This run uses the IHP SG13G2 PDK with a modified .lib file. The gates' delay, capacitance and power values were changed, so the results differ from those of the original IHP SG13G2. The other PDK files (.lef, .gds, wire RC) are unchanged.

$ cat config.mk
export PLATFORM = ihp-sg13g2
export DESIGN_NAME = zigbee_pad_mux_arbiter
export DESIGN_NICKNAME = d
export VERILOG_FILES = /design/src/rtl/zigbee_padmux_pkg.sv /design/src/rtl/zigbee_padmux_rr_pick.sv /design/src/rtl/zigbee_pad_mux_arbiter.sv
export SDC_FILE = /design/constraint.sdc
export NUM_CORES = 1
export LEC_CHECK = 0
export ABC_AREA = 1
export ABC_CLOCK_PERIOD_IN_PS = 1600
export BUFFER_PORTS_ARGS = -buffer_cell sg13g2_buf_2
export CAP_MARGIN = 20
export CORE_AREA = 20 20 137 140
export CTS_BUF_LIST = sg13g2_buf_8
export DETAILED_ROUTE_END_ITERATION = 8
export DIE_AREA = 0 0 157 160
export LIB_FILES = /design/modified/sg13g2_stdcell_typ_1p20V_25C.lib
export PLACE_DENSITY_LB_ADDON = 0.12
export SYNTH_ARGS = -nofsm -noshare
export SYNTH_HDL_FRONTEND = slang
export SYNTH_SLANG_ARGS = --single-unit
$ cat constraint.sdc
create_clock -name clk_i -period 1.6 [get_ports clk_i]
set_input_delay 0.32 -clock clk_i [delete_from_list [all_inputs] [get_ports clk_i]]
set_output_delay 0.32 -clock clk_i [all_outputs]
set_load 0.05 [all_outputs]
$ cat src/rtl/zigbee_padmux_pkg.sv
// Shared types and sizing helpers for the pad-mux arbiter.
// The top level and the round-robin picker both import this package.
package zigbee_padmux_pkg;

  localparam int unsigned DEF_N_CLIENTS = 4;
  localparam int unsigned DEF_IN_W      = 22;
  localparam int unsigned DEF_OUT_W     = 18;
  localparam int unsigned SEL_W         = $clog2(DEF_N_CLIENTS);

  typedef enum logic [1:0] {
    IDLE     = 2'd0,
    GUARD_IN = 2'd1,
    OWNED    = 2'd2,
    RELEASE  = 2'd3
  } padmux_state_e;

  // Width of a counter or index covering 0..n-1; never narrower than one bit.
  function automatic int unsigned cnt_w(input int unsigned n);
    return (n > 1) ? $clog2(n) : 1;
  endfunction

endpackage

$ cat src/rtl/zigbee_padmux_rr_pick.sv
// Combinational round-robin picker: first requester at or after ptr, modulo N.
module zigbee_padmux_rr_pick
  import zigbee_padmux_pkg::*;
#(
  parameter int unsigned N  = DEF_N_CLIENTS,
  parameter int unsigned SW = cnt_w(DEF_N_CLIENTS)
) (
  input  logic [N-1:0]  req,
  input  logic [SW-1:0] ptr,
  output logic [SW-1:0] idx,
  output logic          vld
);

  logic [SW-1:0] k;

  always_comb begin
    idx = '0;
    vld = 1'b0;
    k   = '0;
    for (int unsigned i = 0; i < N; i++) begin
      k = SW'((32'(ptr) + i) % N);
      if (!vld && req[k]) begin
        vld = 1'b1;
        idx = k;
      end
    end
  end

endmodule

$ cat src/rtl/zigbee_pad_mux_arbiter.sv
// Time-shares the pad bus between N clients: round-robin pick, quiet guard
// bubbles around every ownership change, and a tenure limit under contention.
module zigbee_pad_mux_arbiter
  import zigbee_padmux_pkg::*;
#(
  parameter int unsigned N_CLIENTS    = DEF_N_CLIENTS,
  parameter int unsigned IN_W         = DEF_IN_W,
  parameter int unsigned OUT_W        = DEF_OUT_W,
  parameter int unsigned GUARD_CYCLES = 2,
  parameter int unsigned MAX_GRANT    = 256,
  localparam int unsigned SW          = cnt_w(N_CLIENTS)
) (
  input  logic                         clk_i,
  input  logic                         rst_i,
  input  logic [N_CLIENTS-1:0]         req_i,
  input  logic [N_CLIENTS-1:0]         done_i,
  input  logic [N_CLIENTS*OUT_W-1:0]   cli_out_i,
  input  logic [IN_W-1:0]              pad_in_i,
  output logic [N_CLIENTS-1:0]         gnt_o,
  output logic [SW-1:0]                sel_o,
  output logic [OUT_W-1:0]             pad_out_o,
  output logic [IN_W-1:0]              cli_in_o,
  output logic [N_CLIENTS-1:0]         cli_in_vld_o,
  output logic                         busy_o
);

  localparam int unsigned GW = cnt_w(GUARD_CYCLES);
  localparam int unsigned TW = cnt_w(MAX_GRANT);

  padmux_state_e        state_q, state_d;
  logic [SW-1:0]        sel_q, sel_d, rr_q, rr_d, pick_idx, next_ptr;
  logic [GW-1:0]        gcnt_q, gcnt_d;
  logic [TW-1:0]        tcnt_q, tcnt_d;
  logic [N_CLIENTS-1:0] gnt_q, gnt_d, owner_oh;
  logic [OUT_W-1:0]     pad_q, pad_d, owner_data;
  logic [IN_W-1:0]      cli_in_q;
  logic                 busy_q, pick_vld, tenure_max, owner_release;

  zigbee_padmux_rr_pick #(.N(N_CLIENTS), .SW(SW)) u_pick (
    .req (req_i),
    .ptr (rr_q),
    .idx (pick_idx),
    .vld (pick_vld)
  );

  assign owner_oh      = N_CLIENTS'(1) << sel_q;
  assign next_ptr      = (sel_q == SW'(N_CLIENTS - 1)) ? '0 : sel_q + SW'(1);
  assign tenure_max    = (tcnt_q == TW'(MAX_GRANT - 1));
  // Every release cause folds into one event, so the pointer moves once.
  assign owner_release = done_i[sel_q] || !req_i[sel_q] ||
                         (tenure_max && |(req_i & ~owner_oh));

  always_comb begin
    owner_data = '0;
    for (int unsigned k = 0; k < N_CLIENTS; k++) begin
      if (sel_q == SW'(k)) owner_data = cli_out_i[k*OUT_W +: OUT_W];
    end
  end

  // Next-state, counters and next registered outputs.
  always_comb begin
    state_d = state_q;
    sel_d   = sel_q;
    gcnt_d  = gcnt_q;
    tcnt_d  = tcnt_q;
    rr_d    = rr_q;
    gnt_d   = '0;
    pad_d   = '0;
    case (state_q)
      IDLE: begin
        if (pick_vld) begin
          state_d = GUARD_IN;
          sel_d   = pick_idx;
          gcnt_d  = GW'(GUARD_CYCLES - 1);
        end
      end
      GUARD_IN: begin
        if (!req_i[sel_q]) begin
          state_d = RELEASE;
          gcnt_d  = GW'(GUARD_CYCLES - 1);
          rr_d    = next_ptr;
        end else if (gcnt_q == '0) begin
          state_d = OWNED;
          tcnt_d  = '0;
          gnt_d   = owner_oh;
        end else begin
          gcnt_d  = gcnt_q - GW'(1);
        end
      end
      OWNED: begin
        if (owner_release) begin
          state_d = RELEASE;
          gcnt_d  = GW'(GUARD_CYCLES - 1);
          rr_d    = next_ptr;
        end else begin
          gnt_d   = owner_oh;
          pad_d   = owner_data;
          if (!tenure_max) tcnt_d = tcnt_q + TW'(1);
        end
      end
      RELEASE: begin
        if (gcnt_q == '0) state_d = IDLE;
        else              gcnt_d  = gcnt_q - GW'(1);
      end
      default: state_d = IDLE;
    endcase
  end

  always_ff @(posedge clk_i or posedge rst_i) begin
    if (rst_i) begin
      state_q  <= IDLE;
      sel_q    <= '0;
      gcnt_q   <= '0;
      tcnt_q   <= '0;
      rr_q     <= '0;
      gnt_q    <= '0;
      pad_q    <= '0;
      cli_in_q <= '0;
      busy_q   <= 1'b0;
    end else begin
      state_q  <= state_d;
      sel_q    <= sel_d;
      gcnt_q   <= gcnt_d;
      tcnt_q   <= tcnt_d;
      rr_q     <= rr_d;
      gnt_q    <= gnt_d;
      pad_q    <= pad_d;
      cli_in_q <= pad_in_i;
      busy_q   <= (state_d != IDLE);
    end
  end

  assign gnt_o        = gnt_q;
  assign cli_in_vld_o = gnt_q;
  assign sel_o        = sel_q;
  assign pad_out_o    = pad_q;
  assign cli_in_o     = cli_in_q;
  assign busy_o       = busy_q;

endmodule

$ cat ihp-sg13g2_excerpts/config.mk
# From ihp-sg13g2/config.mk (excerpt)
# The design's config.mk overrides what is set with ?=.
export DONT_USE_CELLS += \
sg13g2_lgcp_1 \
sg13g2_sighold \
sg13g2_slgcp_1 \
sg13g2_dfrbp_2
export MIN_ROUTING_LAYER    ?= Metal2
export MAX_ROUTING_LAYER    ?= Metal5
$ cat ihp-sg13g2_excerpts/tech.lef
# From ihp-sg13g2/lef/sg13g2_tech.lef (excerpt)
LAYER Metal2
  TYPE ROUTING ;
  DIRECTION VERTICAL ;
  PITCH 0.48 ;
  WIDTH 0.20 ;
END Metal2
LAYER Metal3
  TYPE ROUTING ;
  DIRECTION HORIZONTAL ;
  PITCH 0.42 ;
  WIDTH 0.20 ;
END Metal3
LAYER Metal4
  TYPE ROUTING ;
  DIRECTION VERTICAL ;
  PITCH 0.48 ;
  WIDTH 0.20 ;
END Metal4
LAYER Metal5
  TYPE ROUTING ;
  DIRECTION HORIZONTAL ;
  PITCH 0.42 ;
  WIDTH 0.20 ;
END Metal5
# From ihp-sg13g2/lef/sg13g2_stdcell.lef (excerpt)
SITE CoreSite
  CLASS CORE ;
  SIZE 0.48 BY 3.78 ;
END CoreSite
$ cat ihp-sg13g2_excerpts/setRC.tcl
# From ihp-sg13g2/setRC.tcl (excerpt)
# Resistance in kohm and capacitance in pF, per um of wire. Final timing uses extracted values instead.
set_layer_rc -layer Metal2 -resistance 2.53519E-03 -capacitance 1.69121E-04
set_layer_rc -layer Metal3 -resistance 1.54329E-03 -capacitance 1.82832E-04
set_layer_rc -layer Metal4 -resistance 6.31424E-04 -capacitance 1.66454E-04
set_layer_rc -layer Metal5 -resistance 6.84051E-04 -capacitance 8.57431E-05
set_wire_rc -signal -resistance 2.07259E-03 -capacitance 1.73072E-04
set_wire_rc -clock -resistance 2.48603E-03 -capacitance 1.44812E-04
$ cat ihp-sg13g2_excerpts/modified/cells.lib
/* modified .lib (not the original values) */
/* Excerpt of the modified library that the flow read. It holds, for a selection of cell families,
   the type with the most total area after synthesis of run 1. Some cells of the worst setup path
   after layout of run 1 are included. Delay tables are given for some arcs of that path, cut to the
   rows and columns near its slews and loads. Of an arc's conditions, only those that set its delay
   on the path are kept. The other tables are samples, cut to their first index points. Other cells,
   attributes and tables are omitted. */
/* /design/modified/sg13g2_stdcell_typ_1p20V_25C.lib (modified) */
library (sg13g2_stdcell_typ_1p20V_25C) {
  delay_model : table_lookup;
  capacitive_load_unit (1,pf);
  leakage_power_unit : "1pW";
  time_unit : "1ns";
  voltage_unit : "1V";
  nom_voltage : 1.2;
  power_lut_template (POWER_7x7ds1) {
    variable_1 : input_transition_time;
    variable_2 : total_output_net_capacitance;
  }
  lu_table_template (TIMING_DELAY_7x7ds1) {
    variable_1 : input_net_transition;
    variable_2 : total_output_net_capacitance;
  }
  power_lut_template (passive_POWER_7x1ds1) {
    variable_1 : input_transition_time;
  }
  cell (sg13g2_a22oi_1) {
    area : 10.8486;
    cell_leakage_power : 320.778;
    pin (Y) {
      direction : "output";
      function : "!((A1*A2)+(B1*B2))";
      timing () {
        related_pin : "B2";
        timing_sense : negative_unate;
        timing_type : combinational;
        when : "(A1 * !A2)";
        cell_rise (TIMING_DELAY_7x7ds1) {
          index_1 ("0.0186, 0.0966");
          index_2 ("0.001, 0.0234");
          values ( \
            "0.0293261, 0.108775", \
            "0.046031, 0.129992" \
          );
        }
      }
      internal_power () {
        related_pin : "B2";
        rise_power (POWER_7x7ds1) {
          index_1 ("0.0186, 0.0966");
          index_2 ("0.001, 0.0234, 0.039");
          values ( \
            "0.00312684, 0.0034221, 0.00340784", \
            "0.00280686, 0.00314887, 0.00322187" \
          );
        }
      }
    }
    pin (A1) {
      direction : "input";
      capacitance : 0.00353812;
    }
    pin (A2) {
      direction : "input";
      capacitance : 0.00352909;
    }
    pin (B1) {
      direction : "input";
      capacitance : 0.00346317;
    }
    pin (B2) {
      direction : "input";
      capacitance : 0.00343754;
    }
  }
  cell (sg13g2_and2_1) {
    area : 9.072;
    cell_leakage_power : 386.684;
    pin (X) {
      direction : "output";
      function : "(A*B)";
      timing () {
        related_pin : "A";
        timing_sense : positive_unate;
        timing_type : combinational;
        cell_rise (TIMING_DELAY_7x7ds1) {
          index_1 ("0.0186, 0.0966");
          index_2 ("0.001, 0.0234, 0.039");
          values ( \
            "0.0371266, 0.0756459, 0.10012", \
            "0.0551528, 0.0942172, 0.118648" \
          );
        }
      }
    }
    pin (A) {
      direction : "input";
      capacitance : 0.00259341;
    }
    pin (B) {
      direction : "input";
      capacitance : 0.00258684;
    }
  }
  cell (sg13g2_buf_1) {
    area : 7.2576;
    cell_leakage_power : 240.491;
    pin (X) {
      direction : "output";
      function : "A";
      timing () {
        related_pin : "A";
        timing_sense : positive_unate;
        timing_type : combinational;
        cell_fall (TIMING_DELAY_7x7ds1) {
          index_1 ("0.0186, 0.0966");
          index_2 ("0.0234, 0.039");
          values ( \
            "0.072287, 0.0956586", \
            "0.0952311, 0.118647" \
          );
        }
      }
    }
    pin (A) {
      direction : "input";
      capacitance : 0.00190125;
    }
  }
  cell (sg13g2_dfrbpq_1) {
    area : 48.9888;
    cell_leakage_power : 1204.82;
    pin (Q) {
      direction : "output";
      function : "IQ";
      timing () {
        related_pin : "CLK";
        timing_sense : non_unate;
        timing_type : rising_edge;
        cell_rise (TIMING_DELAY_7x7ds1) {
          index_1 ("0.0186, 0.0966, 0.174");
          index_2 ("0.0234, 0.039");
          values ( \
            "0.15952, 0.190708", \
            "0.186985, 0.218256", \
            "0.20538, 0.236643" \
          );
        }
      }
    }
    pin (CLK) {
      direction : "input";
      capacitance : 0.0026312;
      internal_power () {
        rise_power (passive_POWER_7x1ds1) {
          index_1 ("0.0186, 0.0966, 0.174");
          values ( \
            "0.0102735, 0.00991427, 0.00993882" \
          );
        }
      }
    }
    pin (D) {
      direction : "input";
      capacitance : 0.00134864;
    }
    pin (RESET_B) {
      direction : "input";
      capacitance : 0.00483233;
    }
    ff (IQ,IQN) {
      clear : "RESET_B'";
      clocked_on : "CLK";
      next_state : "D";
    }
  }
  cell (sg13g2_inv_1) {
    area : 5.4432;
    cell_leakage_power : 173.889;
    pin (Y) {
      direction : "output";
      function : "!(A)";
    }
    pin (A) {
      direction : "input";
      capacitance : 0.0026954;
    }
  }
  cell (sg13g2_inv_2) {
    area : 7.2576;
    pin (Y) {
      direction : "output";
      function : "!(A)";
      timing () {
        related_pin : "A";
        timing_sense : negative_unate;
        timing_type : combinational;
        cell_fall (TIMING_DELAY_7x7ds1) {
          index_1 ("0.0186, 0.0966");
          index_2 ("0.001, 0.0468, 0.078");
          values ( \
            "0.0167837, 0.0695169, 0.102971", \
            "0.0331916, 0.113732, 0.150389" \
          );
        }
      }
    }
    pin (A) {
      direction : "input";
      capacitance : 0.00533439;
    }
  }
  cell (sg13g2_nand2_1) {
    area : 7.2576;
    pin (Y) {
      direction : "output";
      function : "!(A*B)";
      timing () {
        related_pin : "B";
        timing_sense : negative_unate;
        timing_type : combinational;
        cell_fall (TIMING_DELAY_7x7ds1) {
          index_1 ("0.0186, 0.0966");
          index_2 ("0.001, 0.0234, 0.039");
          values ( \
            "0.0238414, 0.087159, 0.130464", \
            "0.0405922, 0.112241, 0.156079" \
          );
        }
      }
    }
    pin (A) {
      direction : "input";
      capacitance : 0.00279935;
    }
    pin (B) {
      direction : "input";
      capacitance : 0.00288878;
    }
  }
  cell (sg13g2_nand2_2) {
    area : 10.8864;
    cell_leakage_power : 388.64;
    pin (Y) {
      direction : "output";
      function : "!(A*B)";
      internal_power () {
        related_pin : "B";
        rise_power (POWER_7x7ds1) {
          index_1 ("0.0186, 0.0966");
          index_2 ("0.001, 0.0468, 0.078");
          values ( \
            "0.00537264, 0.00583705, 0.00575739", \
            "0.00498058, 0.00545465, 0.00551292" \
          );
        }
      }
    }
    pin (A) {
      direction : "input";
      capacitance : 0.00542387;
    }
    pin (B) {
      direction : "input";
      capacitance : 0.00554174;
    }
  }
  cell (sg13g2_nor2_1) {
    area : 7.2576;
    cell_leakage_power : 177.456;
    pin (Y) {
      direction : "output";
      function : "!(A+B)";
    }
    pin (A) {
      direction : "input";
      capacitance : 0.00249336;
    }
    pin (B) {
      direction : "input";
      capacitance : 0.00239363;
    }
  }
  cell (sg13g2_nor2_2) {
    area : 10.8864;
    pin (Y) {
      direction : "output";
      function : "!(A+B)";
      timing () {
        related_pin : "A";
        timing_sense : negative_unate;
        timing_type : combinational;
        cell_rise (TIMING_DELAY_7x7ds1) {
          index_1 ("0.0186, 0.0966");
          index_2 ("0.001, 0.0234");
          values ( \
            "0.029152, 0.0785902", \
            "0.0464188, 0.101305" \
          );
        }
      }
    }
    pin (A) {
      direction : "input";
      capacitance : 0.00475872;
    }
    pin (B) {
      direction : "input";
      capacitance : 0.00459554;
    }
  }
  cell (sg13g2_o21ai_1) {
    area : 9.072;
    cell_leakage_power : 288.739;
    pin (Y) {
      direction : "output";
      function : "!((A1+A2)*B1)";
      timing () {
        related_pin : "A1";
        timing_sense : negative_unate;
        timing_type : combinational;
        cell_rise (TIMING_DELAY_7x7ds1) {
          index_1 ("0.0186, 0.0966");
          index_2 ("0.001, 0.0234");
          values ( \
            "0.0648363, 0.216918", \
            "0.0924879, 0.248351" \
          );
        }
      }
    }
    pin (A1) {
      direction : "input";
      capacitance : 0.00384357;
    }
    pin (A2) {
      direction : "input";
      capacitance : 0.00380828;
    }
    pin (B1) {
      direction : "input";
      capacitance : 0.00365898;
    }
  }
  cell (sg13g2_xnor2_1) {
    area : 14.5152;
    cell_leakage_power : 469.388;
    pin (Y) {
      direction : "output";
      function : "!(A^B)";
      timing () {
        related_pin : "A";
        timing_sense : non_unate;
        timing_type : combinational;
        cell_rise (TIMING_DELAY_7x7ds1) {
          index_1 ("0.0186, 0.0966");
          index_2 ("0.001, 0.0234");
          values ( \
            "0.0375333, 0.128626", \
            "0.0565371, 0.150822" \
          );
        }
      }
    }
    pin (A) {
      direction : "input";
      capacitance : 0.0047223;
    }
    pin (B) {
      direction : "input";
      capacitance : 0.00427418;
    }
  }
}
# results with the modified .lib
# --- Yosys cells after proc, flatten, opt, wreduce, memory -nomap -nowiden ---
# Index checks and enable logic that the tools add are counted.
# Widths: inputs -> output; s select.
totals:
  register_bits: 60
  input_bits: 104
  out_inout_bits: 51
  word_cells: 106
op_classes:
  n_addsub: 6
  order_cmp: 5
  eq_ne: 14
  n_shift: 1
  muxes: 50
  n_bitwise: 2
  reduce_logical: 19
op_table:
  columns: ["cell", "n"]
  rows:
  - ["$mux 18", 6]
  - ["$mux 8", 4]
  - ["$mux 2", 12]
  - ["$pmux 8 s2", 1]
  - ["$lt 2x3->1 const B", 5]
  - ["$mux 1", 14]
  - ["$ne 2x2->1 const B", 7]
  - ["$bmux 1 s2", 6]
  - ["$mux 4", 3]
  - ["$add 8x1->8 const B", 1]
  - ["$eq 2x2->1 const B", 4]
  - ["$eq 8x8->1 const B", 1]
  - ["$pmux 2 s4", 1]
  - ["$pmux 4 s2", 1]
  - ["$reduce_and 5->1", 1]
  - ["$add 2x1->2 const B", 2]
  - ["$add 2x2->2 const B", 2]
  - ["$and 4x4->4", 1]
  - ["$eq 2x1->1 const B", 2]
  - ["$logic_and 1x1->1", 4]
  - ["$logic_not 1->1", 4]
  - ["$logic_not 2->1", 2]
  - ["$not 4->4", 1]
  - ["$pmux 1 s4", 1]
  - ["8 further kinds", 11]

# --- Logic depth before layout (Yosys ltp) ---
# Gate-level depths: netlist of run 1.
logic_depth:
  ltp_word: 15
  ltp_mapped: 13
  ltp_nobuf: 12

# --- By module ---
# A second synthesis of run 1 with hierarchy kept.
unflattened:
  hier_cells: 296
  area_unflattened_um2: 5049.7
modules_own_cells:
  columns: ["mod", "n_inst", "cells_each", "area_each_um2", "seq_area_each_um2"]
  rows:
  - ["zigbee_pad_mux_arbiter", 1, 249, 4605.2, 2939.3]
  - ["zigbee_padmux_rr_pick", 1, 47, 444.5, 0.0]

# --- Worst setup path before layout of run 1 ---
# No wires, ideal clock.
synth_path:
  path_type: "reg-to-reg"
  startpoint: "register sel_q[0], in the netlist sel_o[0]"
  endpoint: "register tcnt_q[0]"
  setup_time_ps: 83
  arrival_ps: 800
  t_required_ps: 1517
  setup_slack_ps: 717
  path_stages_with_launch: 14
  n_path_buf: 2
  period_less_slack_ps: 883
  path_cell_list: "dfrbpq_1 -> inv_2 -> nand2_2 -> inv_1 -> buf_4 -> a22oi_1 -> nand2_1 -> nor2_2 -> nand2_1 -> nand2_2 -> nand3_1 -> buf_8 -> nand2_2 -> nand2_2"
synth_via:
  elab_chain_len: 8
  elab_cells_between_ends: 15
  cone_classes: "eq/ne (2); shift (1); mux (4); bitwise (2); reduce/logical (6)"
synth_rtl:
  columns: ["element", "line_no", "text"]
  rows:
  - ["start, declared", "zigbee_pad_mux_arbiter.sv:31", "logic [SW-1:0] sel_q, sel_d, rr_q, rr_d, pick_idx, next_ptr;"]
  - ["start signal, assigned", "zigbee_pad_mux_arbiter.sv:122", "sel_q <= sel_d;"]
  - ["$shl 1x2->4", "zigbee_pad_mux_arbiter.sv:46", "assign owner_oh = N_CLIENTS'(1) << sel_q;"]
  - ["$not 4->4", "zigbee_pad_mux_arbiter.sv:51", "(tenure_max && |(req_i & ~owner_oh));"]
  - ["$and 4x4->4", "zigbee_pad_mux_arbiter.sv:51", null]
  - ["$reduce_or 4->1", "zigbee_pad_mux_arbiter.sv:51", null]
  - ["$logic_and 1x1->1", "zigbee_pad_mux_arbiter.sv:51", null]
  - ["$logic_or 1x1->1", "zigbee_pad_mux_arbiter.sv:50", "assign owner_release = done_i[sel_q] || !req_i[sel_q] ||"]
  - ["$ne 2x2->1 (no source line)", null, null]
  - ["$reduce_and 5->1 (no source line) (*)", null, null]
  - ["end signal, assigned", "zigbee_pad_mux_arbiter.sv:124", "tcnt_q <= tcnt_d;"]
  - ["end, declared", "zigbee_pad_mux_arbiter.sv:33", "logic [TW-1:0] tcnt_q, tcnt_d;"]
# Mark *: on every way between the ends. The rest lies on a longest branch, timed or not. The select of a mux whose other input is x is not followed.
# A chain may end at the register's enable or synchronous reset.

# --- Worst setup path in the final report of run 1 ---
layout_path:
  startpoint: "register sel_q[1], in the netlist sel_o[1]"
  endpoint: "register tcnt_q[6]"
# The elaborated chain is that of the path after synthesis.

# --- The excerpt's cells in the synthesized netlist of run 1 ---
synth_cell_usage:
  columns: ["cell", "n", "area_um2"]
  rows:
  - ["dfrbpq_1", 60, 2939.3]
  - ["a22oi_1", 46, 499.0]
  - ["nand2_2", 22, 239.5]
  - ["nor2_1", 28, 203.2]
  - ["nand2_1", 20, 145.2]
  - ["inv_1", 16, 87.1]
  - ["buf_1", 9, 65.3]
  - ["inv_2", 4, 29.0]
  - ["xnor2_1", 2, 29.0]
  - ["and2_1", 2, 18.1]
  - ["nor2_2", 1, 10.9]
  - ["o21ai_1", 1, 9.1]
  - ["other types (12)", 63, 635.0]
  - ["total", 274, 4909.8]

# --- Worst setup path after layout of run 1, arc by arc ---
# Loads are pin plus wire capacitance. Wire resistance can move a delay away from a plain table lookup.
layout_launch:
  path_type: "reg-to-reg"
  launch_clk_at_ns: 0.1284
layout_path_arcs:
  columns: ["cell", "arc", "edges", "wire_delay_in_ns", "input_transition_ns", "fanout", "load_pF", "cell_delay_ns"]
  rows:
  - ["dfrbpq_1", "CLK->Q", "rise->rise", 0.0000, 0.0173, 5, 0.0240, 0.1600]
  - ["inv_2", "A->Y", "rise->fall", 0.0002, 0.0743, 2, 0.0112, 0.0447]
  - ["nand2_2", "A->Y", "fall->rise", 0.0001, 0.0307, 3, 0.0166, 0.0320]
  - ["inv_2", "A->Y", "rise->fall", 0.0002, 0.0365, 5, 0.0223, 0.0478]
  - ["buf_1", "A->X", "fall->fall", 0.0003, 0.0409, 8, 0.0373, 0.0993]
  - ["a22oi_1", "B2->Y", "fall->rise", 0.0002, 0.0810, 1, 0.0036, 0.0522]
  - ["nand2_1", "B->Y", "rise->fall", 0.0000, 0.0423, 1, 0.0091, 0.0528]
  - ["nor2_2", "A->Y", "fall->rise", 0.0001, 0.0446, 2, 0.0095, 0.0543]
  - ["nand2_1", "B->Y", "rise->fall", 0.0001, 0.0419, 1, 0.0057, 0.0427]
  - ["nand2_2", "A->Y", "fall->rise", 0.0000, 0.0307, 2, 0.0066, 0.0217]
  - ["nand3_1", "A->Y", "rise->fall", 0.0000, 0.0230, 8, 0.0593, 0.2686]
  - ["nand2_2", "A->Y", "fall->rise", 0.0008, 0.3373, 1, 0.0064, 0.0528]
  - ["nand2_2", "A->Y", "rise->fall", 0.0001, 0.0486, 1, 0.0039, 0.0290]
layout_path_end:
  arrival_ns: 1.0883
  t_required_ns: 1.6450
  setup_slack_ns: 0.5566

# results with the modified .lib
==> flow_summary.rst, run 1 <==
.. list-table::
   :header-rows: 1

   * - Metric
     - Value
   * - Hold Crit Start
     - tcnt_q[6]
   * - Commonest non-fill, non-tap cell in the layout
     - sg13g2_buf_2
   * - CTS tree
     - built
   * - Flip-flop and latch count after synthesis
     - 60
   * - Clock slew seen by the registers of the worst setup and hold paths
     - roughly 0.020 ns
   * - Number of buffers inserted by hold repair at cts
     - 0
   * - Final Max Slew Viols
     - 0
   * - Syn. warnings
     - 1
   * - Final antenna-violating net count
     - 0
   * - Number of max-fanout violations in the final report
     - 1
   * - Max Buffers Root-to-Sink
     - 2
   * - Part of the Yosys area used for sequential elements
     - 59.87%
   * - Maximum vdd drop
     - 8.059 mV
   * - Initial core utilization
     - 35.94%
   * - Antenna cell count
     - 0
   * - Overall via count from detail_route
     - 2616
   * - Minimum period implied by the final worst setup slack
     - 1.043 ns
   * - Drt first-iter violations
     - 101
   * - Crit end category
     - flip-flop
   * - PostCTS Resize Cnt
     - 0
   * - Setup repair after global routing missed its margin
     - no
   * - Wire length of the first global-routing pass
     - 19440 um
   * - Die Outline Area
     - 0.02512 mm^2
   * - Unique masters post-synth
     - 24
   * - Post-synth top flop
     - sg13g2_dfrbpq_1
   * - Final routed DRC violation total
     - 0
   * - Worst Hold Depth
     - 2
   * - Ports
     - 155
   * - Core Box Area
     - 0.01367 mm^2
   * - Number of tap cells added at floorplan
     - 0
   * - First-pass detailed-route iteration total
     - 4
   * - Worst hold path type
     - reg2reg
   * - Transition time at the pin with the least slew margin
     - 0.3373 ns
   * - Synth-to-layout area growth
     - 37.50%
   * - Total nets after synthesis
     - between 300 and 400
   * - Placement Setup Slack
     - ~0.54 ns
   * - Count of H-tree levels built during CTS
     - 4
   * - Standard-cell row count
     - 31
   * - Worst path slowest cell
     - sg13g2_nand3_1
   * - Worst r2r path cells
     - 12
   * - Final WS setup
     - approximately 0.56 ns
   * - Detailed Route WL
     - between 10000 and 15000 um
   * - Clock power frac
     - around 28%
   * - Worst path depth
     - 12
   * - Latest clock arrival within the worst-skew pair
     - 0.13 ns
   * - Cells traversed along the worst timing path
     - inv_2 > nand2_2 > inv_2 > buf_1 > a22oi_1 > nand2_1 > nor2_2 > nand2_1 > nand2_2 > nand3_1 > nand2_2 > nand2_2
   * - Switch share
     - between 20% and 30%
   * - Number of global-route vias before repair
     - between 2000 and 3000
   * - Status
     - finished, violations left
   * - Critical path startpoint
     - sel_o[1]
   * - Gp weighted congestion
     - ~0.54
   * - Setup-violating endpoint count in the final report
     - 0
   * - Number of hold-slack violations in the final timing report
     - 0
   * - Max Fclk
     - 958.5 MHz
   * - Startpoint of the most critical register-to-register path
     - sel_o[1]
   * - Filler Cell Count
     - 810
   * - Buffers plus inverters on the worst setup path
     - 3
   * - Gate family responsible for the most delay along the worst path
     - simple AND/OR/NAND/NOR gates
   * - Die X-Extent
     - 157 um
   * - Maximum cell stage delay along the critical path
     - around 0.27 ns
   * - Proportion of layout cells with a drive suffix above 1
     - 43.57%
   * - Buffers added on ports
     - about 150
   * - Via-per-instance ratio
     - 5.699
   * - Gate Count Post-Synth
     - between 200 and 300
   * - Setup Skew
     - 0.002555 ns
   * - Count of nets after finishing
     - 561
   * - Worst path most repeated cell
     - sg13g2_nand2_2
   * - Maximum number of pins on one net before global-route repair
     - 17
   * - Biggest area consumer among synthesized cells
     - sg13g2_dfrbpq_1
   * - Required time of the critical path
     - between 1.5 and 2 ns
   * - Tcrit/Tclk final
     - 65.21%
   * - Antenna violations before repair
     - 0
   * - Kind of start point of the critical path
     - flip-flop
   * - P_sw
     - 1.606 mW
   * - Leftover overflow at the end of global routing
     - 0
   * - Detailed-route wire length per cell
     - 28.38 um
   * - Mapped Avg Cell Area
     - 17.93 um^2
   * - TritonCTS Buffers
     - 17
   * - Total design power
     - 5.628 mW
   * - Sequential group share of total power
     - about two fifths
   * - Max-cap viol count
     - 0
   * - Setup fix buffers added after clock tree synthesis
     - 0
   * - Die span in y
     - 160 um
   * - Largest fanout on the critical path
     - 8
   * - Worst rel slew slack
     - 86.55%
   * - Buffer cell driving the clock tree root
     - sg13g2_buf_8
   * - PwrDens
     - 833.4 mW/mm^2
   * - Most area-consuming cells after synthesis
     - sg13g2_dfrbpq_1 60%, sg13g2_a22oi_1 10%, sg13g2_a21oi_1 5.0%
   * - WS Path Type
     - reg2reg
   * - Estimated wirelength of the detail-placed design
     - 10930 um
   * - Total negative slack for setup checks
     - 0 ns
   * - Netlist area before placement
     - approximately 0.0049 mm^2
   * - Total number of clock tree sinks
     - 60
   * - Commonest cells after routing, fill and taps aside
     - 154 x sg13g2_buf_2, 60 x sg13g2_dfrbpq_1, 46 x sg13g2_a22oi_1
   * - GRT Util Overall
     - 6.988%
   * - Static leakage power
     - 1282 nW
   * - Part of the total power dissipated in combinational logic
     - about a third
   * - Total internal power
     - 4.021 mW
   * - Arrival @ worst endpoint
     - about 1.1 ns
   * - Area share of the leading cell type in the synthesized netlist
     - 59.87%
   * - Violations in the final reports
     - fanout limit
Yosys cell counts, types with 3 or more instances:
master and number:
sg13g2_dfrbpq_1 60, sg13g2_buf_2 3, sg13g2_nor2_1 28, sg13g2_inv_2 4
sg13g2_a21oi_1 27, sg13g2_nand3_1 6, sg13g2_nand4_1 8, sg13g2_a22oi_1 46
sg13g2_buf_4 4, sg13g2_nand2_2 22, sg13g2_nand2_1 20, sg13g2_nor3_1 7
sg13g2_inv_1 16, sg13g2_buf_1 9
power groups by stage:
| stage | sequential, mW | combinational (mW) | clock (mW) |
|---|---|---|---|
| 4_1_cts | 2.26 | 1.84 | 1.57 |
| 3_3_place_gp | 2.26 | 1.83 | 0 |
| 6_report | 2.26 | 1.82 | 1.55 |
| 5_1_grt | 2.28 | 1.99 | 1.63 |
| 2_1_floorplan | 2.49 | 1.11 | 0 |
| 3_5_place_dp | 2.27 | 1.84 | 0 |
layer usage:
layer | share of wire, % | routed length (um) | up-vias | track usage, %
Metal1 | - | - | 1372 | -
Metal2 | 57 | 7464 | 1212 | 18.59
Metal3 | 41 | 5306 | 32 | 10.22
Metal4 | 1.9 | 253 | 0 | 0
Metal5 | 0 | 0 | - | 0
path summary, 6_finish.rpt:
kind | slack, ns | endpoint
min in group asynchronous | 0.41 | cli_in_o[3]
min | 0.20 | tcnt_q[6]
min reg2reg | 0.20 | tcnt_q[6]
max in group asynchronous | 0.88 | pad_out_o[12]
max reg2reg | 0.56 | tcnt_q[6]
max | 0.56 | tcnt_q[6]
kinds of logic after synthesis:
group           Yosys count  share of synthesized area (%)
buf+inv                  37                          5.913
simple gates            100                          18.03
compound gates           75                          15.60
xor+xnor                  2                         0.5913
flops                    60                          59.87
tightest hold or removal path, stage by stage, from the launching register on:
cell and delay [ns]:
sg13g2_dfrbpq_1 0.13, sg13g2_nand2_2 0.03, sg13g2_nand2_2 0.02
layout make-up:
type	count	area [um^2]	share of cell area, %
Clock buffer	17	401.0	5.938
Multi-Input combinational cell	177	1682	24.91
Inverter	20	116.1	1.720
Clock inverter	4	21.77	0.3224
Sequential cell	60	2939	43.52
Timing Repair Buffer	181	1593	23.59
flip-flops by register name (all words and copies together), names as in the netlist:
| name | cells |
|---|---|
| busy_o | 1 |
| state_q | 2 |
| rr_q | 2 |
| gcnt_q | 1 |
| tcnt_q | 8 |
| sel_o | 2 |
| pad_out_o | 18 |
| cli_in_vld_o | 4 |
| cli_in_o | 22 |
through the flow:
step | hold slack [ns] | instances | utilization (%) | cell area [um^2]
global route | 0.2110 | 459 | 49.41 | 6753
floorplan | 0.1885 | 274 | - | 4912
global placement | 0.1991 | 438 | 46.32 | 6330
CTS | 0.2036 | 459 | 49.41 | 6753
finish | 0.2022 | 459 | 49.41 | 6753
detailed placement | 0.2006 | 438 | 46.32 | 6330
No activity file was read; power rests on OpenSTA's default activity.
==> inputs of run 2 (changes only) <==
Settings changed: ABC_CLOCK_PERIOD_IN_PS 1600 to 800.
Clock period 1.6 ns to 0.8 ns, I/O delays scaled along.
# results with the modified .lib
==> run 2 against run 1 <==
The flow still finishes with violations (fanout limit). Routed wire length grew 0.57%. Sequential share of layout area shrank 1.5 points. Worst hold slack lost 0.12 ns. Global-route usage grew 0.083 points. Critical path type unchanged. Largest power group unchanged.
==> flow_summary.rst, run 2 (synthesized netlist as in run 1, its figures left out) <==
.. list-table::
   :header-rows: 1

   * - Metric
     - Value
   * - Status
     - finished, violations left
   * - Violations in the final reports
     - fanout limit
   * - Kind of start point of the critical path
     - flip-flop
   * - Cells traversed along the worst timing path
     - nor2b_2 > nand4_1 > nor2b_2 > nand3_1 > nand2_1 > nand2_2 > nand3_1 > buf_2 > nand2_2 > nand2_2
   * - Standard-cell row count
     - 31
   * - Total design power
     - 11.67 mW
   * - Hold Crit Start
     - pad_in_i[0]
   * - P_sw
     - 3.333 mW
   * - Worst rel slew slack
     - between 90% and 100%
   * - Placed cell count
     - 456
   * - Latest clock arrival within the worst-skew pair
     - 0.13 ns
   * - Part of the total power dissipated in combinational logic
     - 33.5%
   * - Antenna cell count
     - 0
   * - Via-per-instance ratio
     - ~5.3
   * - Minimum period implied by the final worst setup slack
     - between 0.7 and 0.8 ns
   * - Estimated wirelength of the detail-placed design
     - roughly 11000 um
   * - Capture point of the worst reg-to-reg path
     - tcnt_q[7]
   * - Detailed-route wire length per cell
     - 26.62 um
   * - Gate family responsible for the most delay along the worst path
     - simple AND/OR/NAND/NOR gates
   * - Worst Hold Depth
     - 1
   * - Number of buffers inserted by hold repair at cts
     - 0
   * - Initial core utilization
     - between 30% and 40%
   * - Number of hold-slack violations in the final timing report
     - 0
   * - PwrDens
     - 1664 mW/mm^2
   * - Count of nets after finishing
     - about 600
   * - Tcrit/Tclk final
     - 95.52%
   * - Setup Skew
     - 0.003864 ns
   * - Maximum cell stage delay along the critical path
     - 0.13 ns
   * - Register-to-register path setup slack
     - 0.04 ns
   * - Arrival @ worst endpoint
     - 0.81 ns
   * - Setup-violating endpoint count in the final report
     - 0
   * - Startpoint of the most critical register-to-register path
     - tcnt_q[2]
   * - Worst r2r path cells
     - 10
   * - Final Max Slew Viols
     - 0
   * - Final standard cell area without fillers
     - 0.007014 mm^2
   * - Required time of the critical path
     - 0.85 ns
   * - Overall via count from detail_route
     - 2604
   * - Largest fanout on the critical path
     - 4
   * - Ports
     - 155
   * - Placed instance area
     - roughly 0.0065 mm^2
   * - Wire length of the first global-routing pass
     - 19330 um
   * - Worst path most repeated cell
     - sg13g2_nand2_2
   * - Total number of clock tree sinks
     - 60
   * - Final antenna-violating net count
     - 0
   * - Post-route insts no fill
     - 492
   * - First-pass detailed-route iteration total
     - 4
   * - Switch share
     - 28.55%
   * - WS Path Type
     - reg2reg
   * - Clock slew seen by the registers of the worst setup and hold paths
     - 0.02 ns
   * - Count of H-tree levels built during CTS
     - 4
   * - CTS tree
     - built
   * - Die X-Extent
     - 157 um
   * - Commonest cells after routing, fill and taps aside
     - 164 x sg13g2_buf_2, 56 x sg13g2_dfrbpq_1, 46 x sg13g2_a22oi_1
   * - Core Box Area
     - 0.01367 mm^2
   * - Die Outline Area
     - 0.02512 mm^2
   * - Number of tap cells added at floorplan
     - 0
   * - Crit end category
     - flip-flop
   * - Flip-flop count of the largest register, all copies and words added
     - 22
   * - Buffers plus inverters on the worst setup path
     - 1
   * - Detailed Route WL
     - 13100 um
   * - Worst path slowest cell
     - sg13g2_dfrbpq_2
   * - Number of global-route vias before repair
     - 2751
   * - Commonest non-fill, non-tap cell in the layout
     - sg13g2_buf_2
   * - Max-cap viol count
     - 0
   * - Sequential group share of total power
     - between 30 and 40%
   * - Number of max-fanout violations in the final report
     - 1
   * - Static leakage power
     - roughly 1200 nW
   * - Max Fclk
     - 1309 MHz
   * - Antenna violations before repair
     - 0
   * - Final routed DRC violation total
     - 0
   * - GRT Util Overall
     - 7.072%
   * - Clock power frac
     - 27.7%
   * - Die span in y
     - 160 um
   * - Buffer cell driving the clock tree root
     - sg13g2_buf_8
   * - TritonCTS Buffers
     - 17
   * - Synth-to-layout area growth
     - 42.81%
   * - Maximum vdd drop
     - 28.21 mV
   * - Worst hold path type
     - in2reg
   * - Leftover overflow at the end of global routing
     - 0
   * - End point of the worst hold path
     - cli_in_o[0]
   * - Buffers added on ports
     - 154
   * - Maximum number of pins on one net before global-route repair
     - 17
   * - Transition time at the pin with the least slew margin
     - 0.1247 ns
   * - Setup repair after global routing missed its margin
     - yes
   * - Max Buffers Root-to-Sink
     - 2
   * - Drt first-iter violations
     - 113
   * - Proportion of layout cells with a drive suffix above 1
     - 44.51%
   * - Total internal power
     - approximately 8.3 mW
   * - Core utilization of the finished layout
     - 51.32%
   * - Gp weighted congestion
     - 0.5046
-- run 2: worst max-delay path by stage --
stage                    from         to  cells past startpoint
detailed placement  tcnt_q[2]  tcnt_q[0]                     10
finish              tcnt_q[2]  tcnt_q[7]                     10
global placement    tcnt_q[2]  tcnt_q[3]                     10
CTS                 tcnt_q[2]  tcnt_q[0]                     10
floorplan            sel_o[1]  tcnt_q[0]                     13
global route        tcnt_q[2]  tcnt_q[3]                     10
-- run 2: power groups by stage --
stage	registers [mW]	logic [mW]	clock network, mW
5_1_grt	4.57	4.27	3.41
2_1_floorplan	4.99	2.28	0
4_1_cts	4.52	3.89	3.28
3_5_place_dp	4.54	3.88	0
6_report	4.53	3.91	3.23
3_3_place_gp	4.53	3.91	0
-- run 2: per-layer routing --
| metal | up-vias | wire length, um | GRT usage, % |
|---|---|---|---|
| Metal5 | - | 0 | 0 |
| Metal4 | 0 | 63 | 0 |
| Metal1 | 1427 | - | - |
| Metal2 | 1164 | 7431 | 18.18 |
| Metal3 | 13 | 5605 | 10.85 |
-- run 2: final cells by class --
cell class / instances / area, um^2
fillers: 813 / 6653
flip-flops and latches: 60 / 2947
multi-input cells: 177 / 1686
inverters: 20 / 121.6
clock buffers: 17 / 401.0
clock inverters: 15 / 81.65
repair buffers: 203 / 1778
-- run 2: what timing repair did --
action,4_1_cts,5_1_grt
setup buffers,0,4
endpoints found under the setup margin,0,35
gates resized for setup,0,7
-- run 2: metrics by stage --
| step | TNS (ns) | hold WS [ns] | setup WS (ns) |
|---|---|---|---|
| 3_3_place_gp | 0 | 0.1952 | 0.03552 |
| 3_5_place_dp | 0 | 0.1987 | 0.02437 |
| 5_1_grt | -0.1947 | 0.06530 | -0.03921 |
| 2_1_floorplan | 0 | 0.1832 | 0.003718 |
| 4_1_cts | 0 | 0.07783 | 0.01683 |
| 6_report | 0 | 0.08674 | 0.03587 |
==> inputs of run 3 (changes only) <==
Settings changed: ABC_CLOCK_PERIOD_IN_PS 800 to 1000, SKIP_LAST_GASP set to 1.
Clock period 0.8 ns to 1 ns, I/O delays scaled along.
# results with the modified .lib
==> run 3 against run 2 <==
The flow still finishes with violations (fanout limit). Clock skew hardly changed. Highest routed layer unchanged. Register-to-register slack improved by 0.09 ns. Sequential cell count stayed put. First-iteration DRC count fell by 32%. Via count fell by 1.1%. Largest power group unchanged. Count of clock-buffer cells in the layout did not move. Design area decreased by 3.1%. Routed wire length up 0.15%. Die area unchanged. Global-route usage decreased by 0.068 points.
==> flow_summary.rst, run 3 (synthesized netlist as in run 1, its figures left out) <==
.. list-table::
   :header-rows: 1

   * - Metric
     - Value
   * - Capture point of the worst reg-to-reg path
     - pad_out_o[13]
   * - Number of global-route vias before repair
     - 2748
   * - Max Buffers Root-to-Sink
     - 2
   * - Status
     - finished, violations left
   * - WS Path Type
     - reg2reg
   * - Worst path slowest cell
     - sg13g2_dfrbpq_1
   * - First-pass detailed-route iteration total
     - 4
   * - Number of tap cells added at floorplan
     - 0
   * - Detailed Route WL
     - 13120 um
   * - Worst r2r path cells
     - 8
   * - Initial core utilization
     - 35.94%
   * - Total number of clock tree sinks
     - 60
   * - Required time of the critical path
     - 1.04 ns
   * - Via-per-instance ratio
     - 5.562
   * - Total design power
     - 9.086 mW
   * - Commonest non-fill, non-tap cell in the layout
     - sg13g2_buf_2
   * - Hold Crit Start
     - pad_in_i[20]
   * - Filler Cell Count
     - approximately 810
   * - Largest fanout on the critical path
     - 8
   * - Number of max-fanout violations in the final report
     - 1
   * - CTS tree
     - built
   * - Area taken by multi-input logic gates
     - between 0.0015 and 0.002 mm^2
   * - Minimum period implied by the final worst setup slack
     - 0.8751 ns
   * - Tcrit/Tclk final
     - 87.51%
   * - Standard-cell row count
     - 31
   * - Placed instance area
     - approximately 0.0064 mm^2
   * - Buffers added on ports
     - 154
   * - Final Max Slew Viols
     - 0
   * - Max-cap viol count
     - 0
   * - Final routed DRC violation total
     - 0
   * - Core Box Area
     - between 0.01 and 0.015 mm^2
   * - Count of nets after finishing
     - 565
   * - Static leakage power
     - around 1300 nW
   * - Number of hold-slack violations in the final timing report
     - 0
   * - Clock slew seen by the registers of the worst setup and hold paths
     - ~0.020 ns
   * - Overall via count from detail_route
     - around 2600
   * - Final antenna-violating net count
     - 0
   * - Count of H-tree levels built during CTS
     - 4
   * - Maximum number of pins on one net before global-route repair
     - 17
   * - End point of the worst hold path
     - cli_in_o[20]
   * - Proportion of layout cells with a drive suffix above 1
     - 44.71%
   * - Gp weighted congestion
     - 0.5318
   * - Worst hold path type
     - in2reg
   * - Detailed-route wire length per cell
     - between 20 and 30 um
   * - Crit end category
     - flip-flop
   * - Ports
     - 155
   * - TritonCTS Buffers
     - 17
   * - PwrDens
     - 1337 mW/mm^2
   * - Antenna cell count
     - 0
   * - Wire length of the first global-routing pass
     - 19200 um
   * - Synth-to-layout area growth
     - 38.35%
   * - Setup-violating endpoint count in the final report
     - 0
   * - Maximum vdd drop
     - 22.07 mV
   * - Core utilization of the finished layout
     - approximately 50%
   * - Leftover overflow at the end of global routing
     - 0
   * - Total negative slack for setup checks
     - 0 ns
   * - Drt first-iter violations
     - 77
   * - Commonest cells after routing, fill and taps aside
     - 159 x sg13g2_buf_2, 60 x sg13g2_dfrbpq_1, 46 x sg13g2_a22oi_1
   * - Antenna violations before repair
     - 0
   * - Arrival @ worst endpoint
     - approximately 0.92 ns
   * - Die Outline Area
     - 0.02512 mm^2
   * - Die X-Extent
     - 157 um
   * - Final standard cell area without fillers
     - 0.006795 mm^2
   * - Worst path most repeated cell
     - sg13g2_nand3_1
   * - Area taken by flip-flops and latches
     - a little under 0.003 mm^2
   * - Buffer cell driving the clock tree root
     - sg13g2_buf_8
   * - Violations in the final reports
     - fanout limit
   * - Setup repair after global routing missed its margin
     - no
   * - Cells traversed along the worst timing path
     - nor2_1 > inv_1 > a22oi_1 > nand2_1 > nand3_1 > nand3_1 > buf_1 > a21oi_1
   * - Register-to-register path setup slack
     - 0.12 ns
   * - Latest clock arrival within the worst-skew pair
     - between 0.1 and 0.15 ns
   * - GRT Util Overall
     - between 7 and 8%
   * - Startpoint of the most critical register-to-register path
     - sel_o[0]
   * - Kind of start point of the critical path
     - flip-flop
   * - Transition time at the pin with the least slew margin
     - 0.1578 ns
   * - Setup Skew
     - 0.003706 ns
   * - Flip-flop count of the largest register, all copies and words added
     - 22
   * - Die span in y
     - about 160 um
   * - Estimated wirelength of the detail-placed design
     - 10980 um
   * - Maximum cell stage delay along the critical path
     - around 0.16 ns
   * - Worst rel slew slack
     - a little over nine tenths
   * - Worst Hold Depth
     - 1
   * - Max Fclk
     - about 1100 MHz
==> run 3: changes by cell type in the layout (fill, tap and decap cells not counted) <==
cell,before,now
sg13g2_nor2_1,27,28
sg13g2_buf_1,38,26
sg13g2_inv_1,28,18
sg13g2_inv_2,7,6
sg13g2_dfrbpq_1,56,60
sg13g2_dfrbpq_2,4,0
sg13g2_buf_4,1,0
sg13g2_nor2_2,2,1
sg13g2_buf_2,164,159
==> run 3: through the flow <==
step	setup slack (ns)	std cells	hold slack [ns]
2_1_floorplan	0.1174	274	0.1885
3_3_place_gp	0.08154	440	0.1993
3_5_place_dp	0.02454	440	0.2021
4_1_cts	0.01938	461	0.1207
5_1_grt	0.02659	463	0.1133
6_report	0.1249	463	0.1316
==> run 3: routing by layer <==
metal | vias to the layer above | GRT usage [%] | wire [um]
Metal4 | 0 | 0 | 181
Metal1 | 1382 | - | -
Metal3 | 37 | 10.66 | 5538
Metal5 | - | 0 | 0
Metal2 | 1156 | 18.11 | 7398
==> run 3: worst max path at each step <==
stage / start / endpoint / slack (ns)
CTS: sel_o[0] / tcnt_q[5] / 0.02
detailed placement: sel_o[0] / tcnt_q[5] / 0.02
global route: sel_o[0] / pad_out_o[3] / 0.03
finish: sel_o[0] / pad_out_o[13] / 0.12
global placement: sel_o[0] / tcnt_q[3] / 0.08
floorplan: sel_o[0] / tcnt_q[0] / 0.12
==> run 3: worst max-delay path, delay by kind of cell (launching register included) <==
kind	cells	cell delay [ns]
AND/OR/NAND/NOR	4	0.32
buffers and inverters	2	0.21
flip-flops	1	0.16
AO/OA/AOI/OAI	2	0.10
==> run 3: layout make-up <==
| cell class | instances | area share (%) |
|---|---|---|
| Clock inverter | 4 | 0.3204 |
| Inverter | 20 | 1.762 |
| Multi-Input combinational cell | 177 | 24.75 |
| Timing Repair Buffer | 185 | 24.01 |
| Clock buffer | 17 | 5.901 |
| Sequential cell | 60 | 43.26 |
==> run 3: what timing repair did <==
item | CTS | global route
setup endpoints to repair | 0 | 22
resized for setup | 0 | 2
endpoints found under the hold margin | 0 | 0
hold buffers | 0 | 0
setup buffers | 0 | 2
==> run 3: power breakdown <==
part / internal (mW) / switching (mW) / total (mW)
clock network: 1.85 / 0.621 / 2.47
registers: 3.47 / 0.146 / 3.62
logic: 1.18 / 1.82 / 3.00
total: 6.50 / 2.59 / 9.09
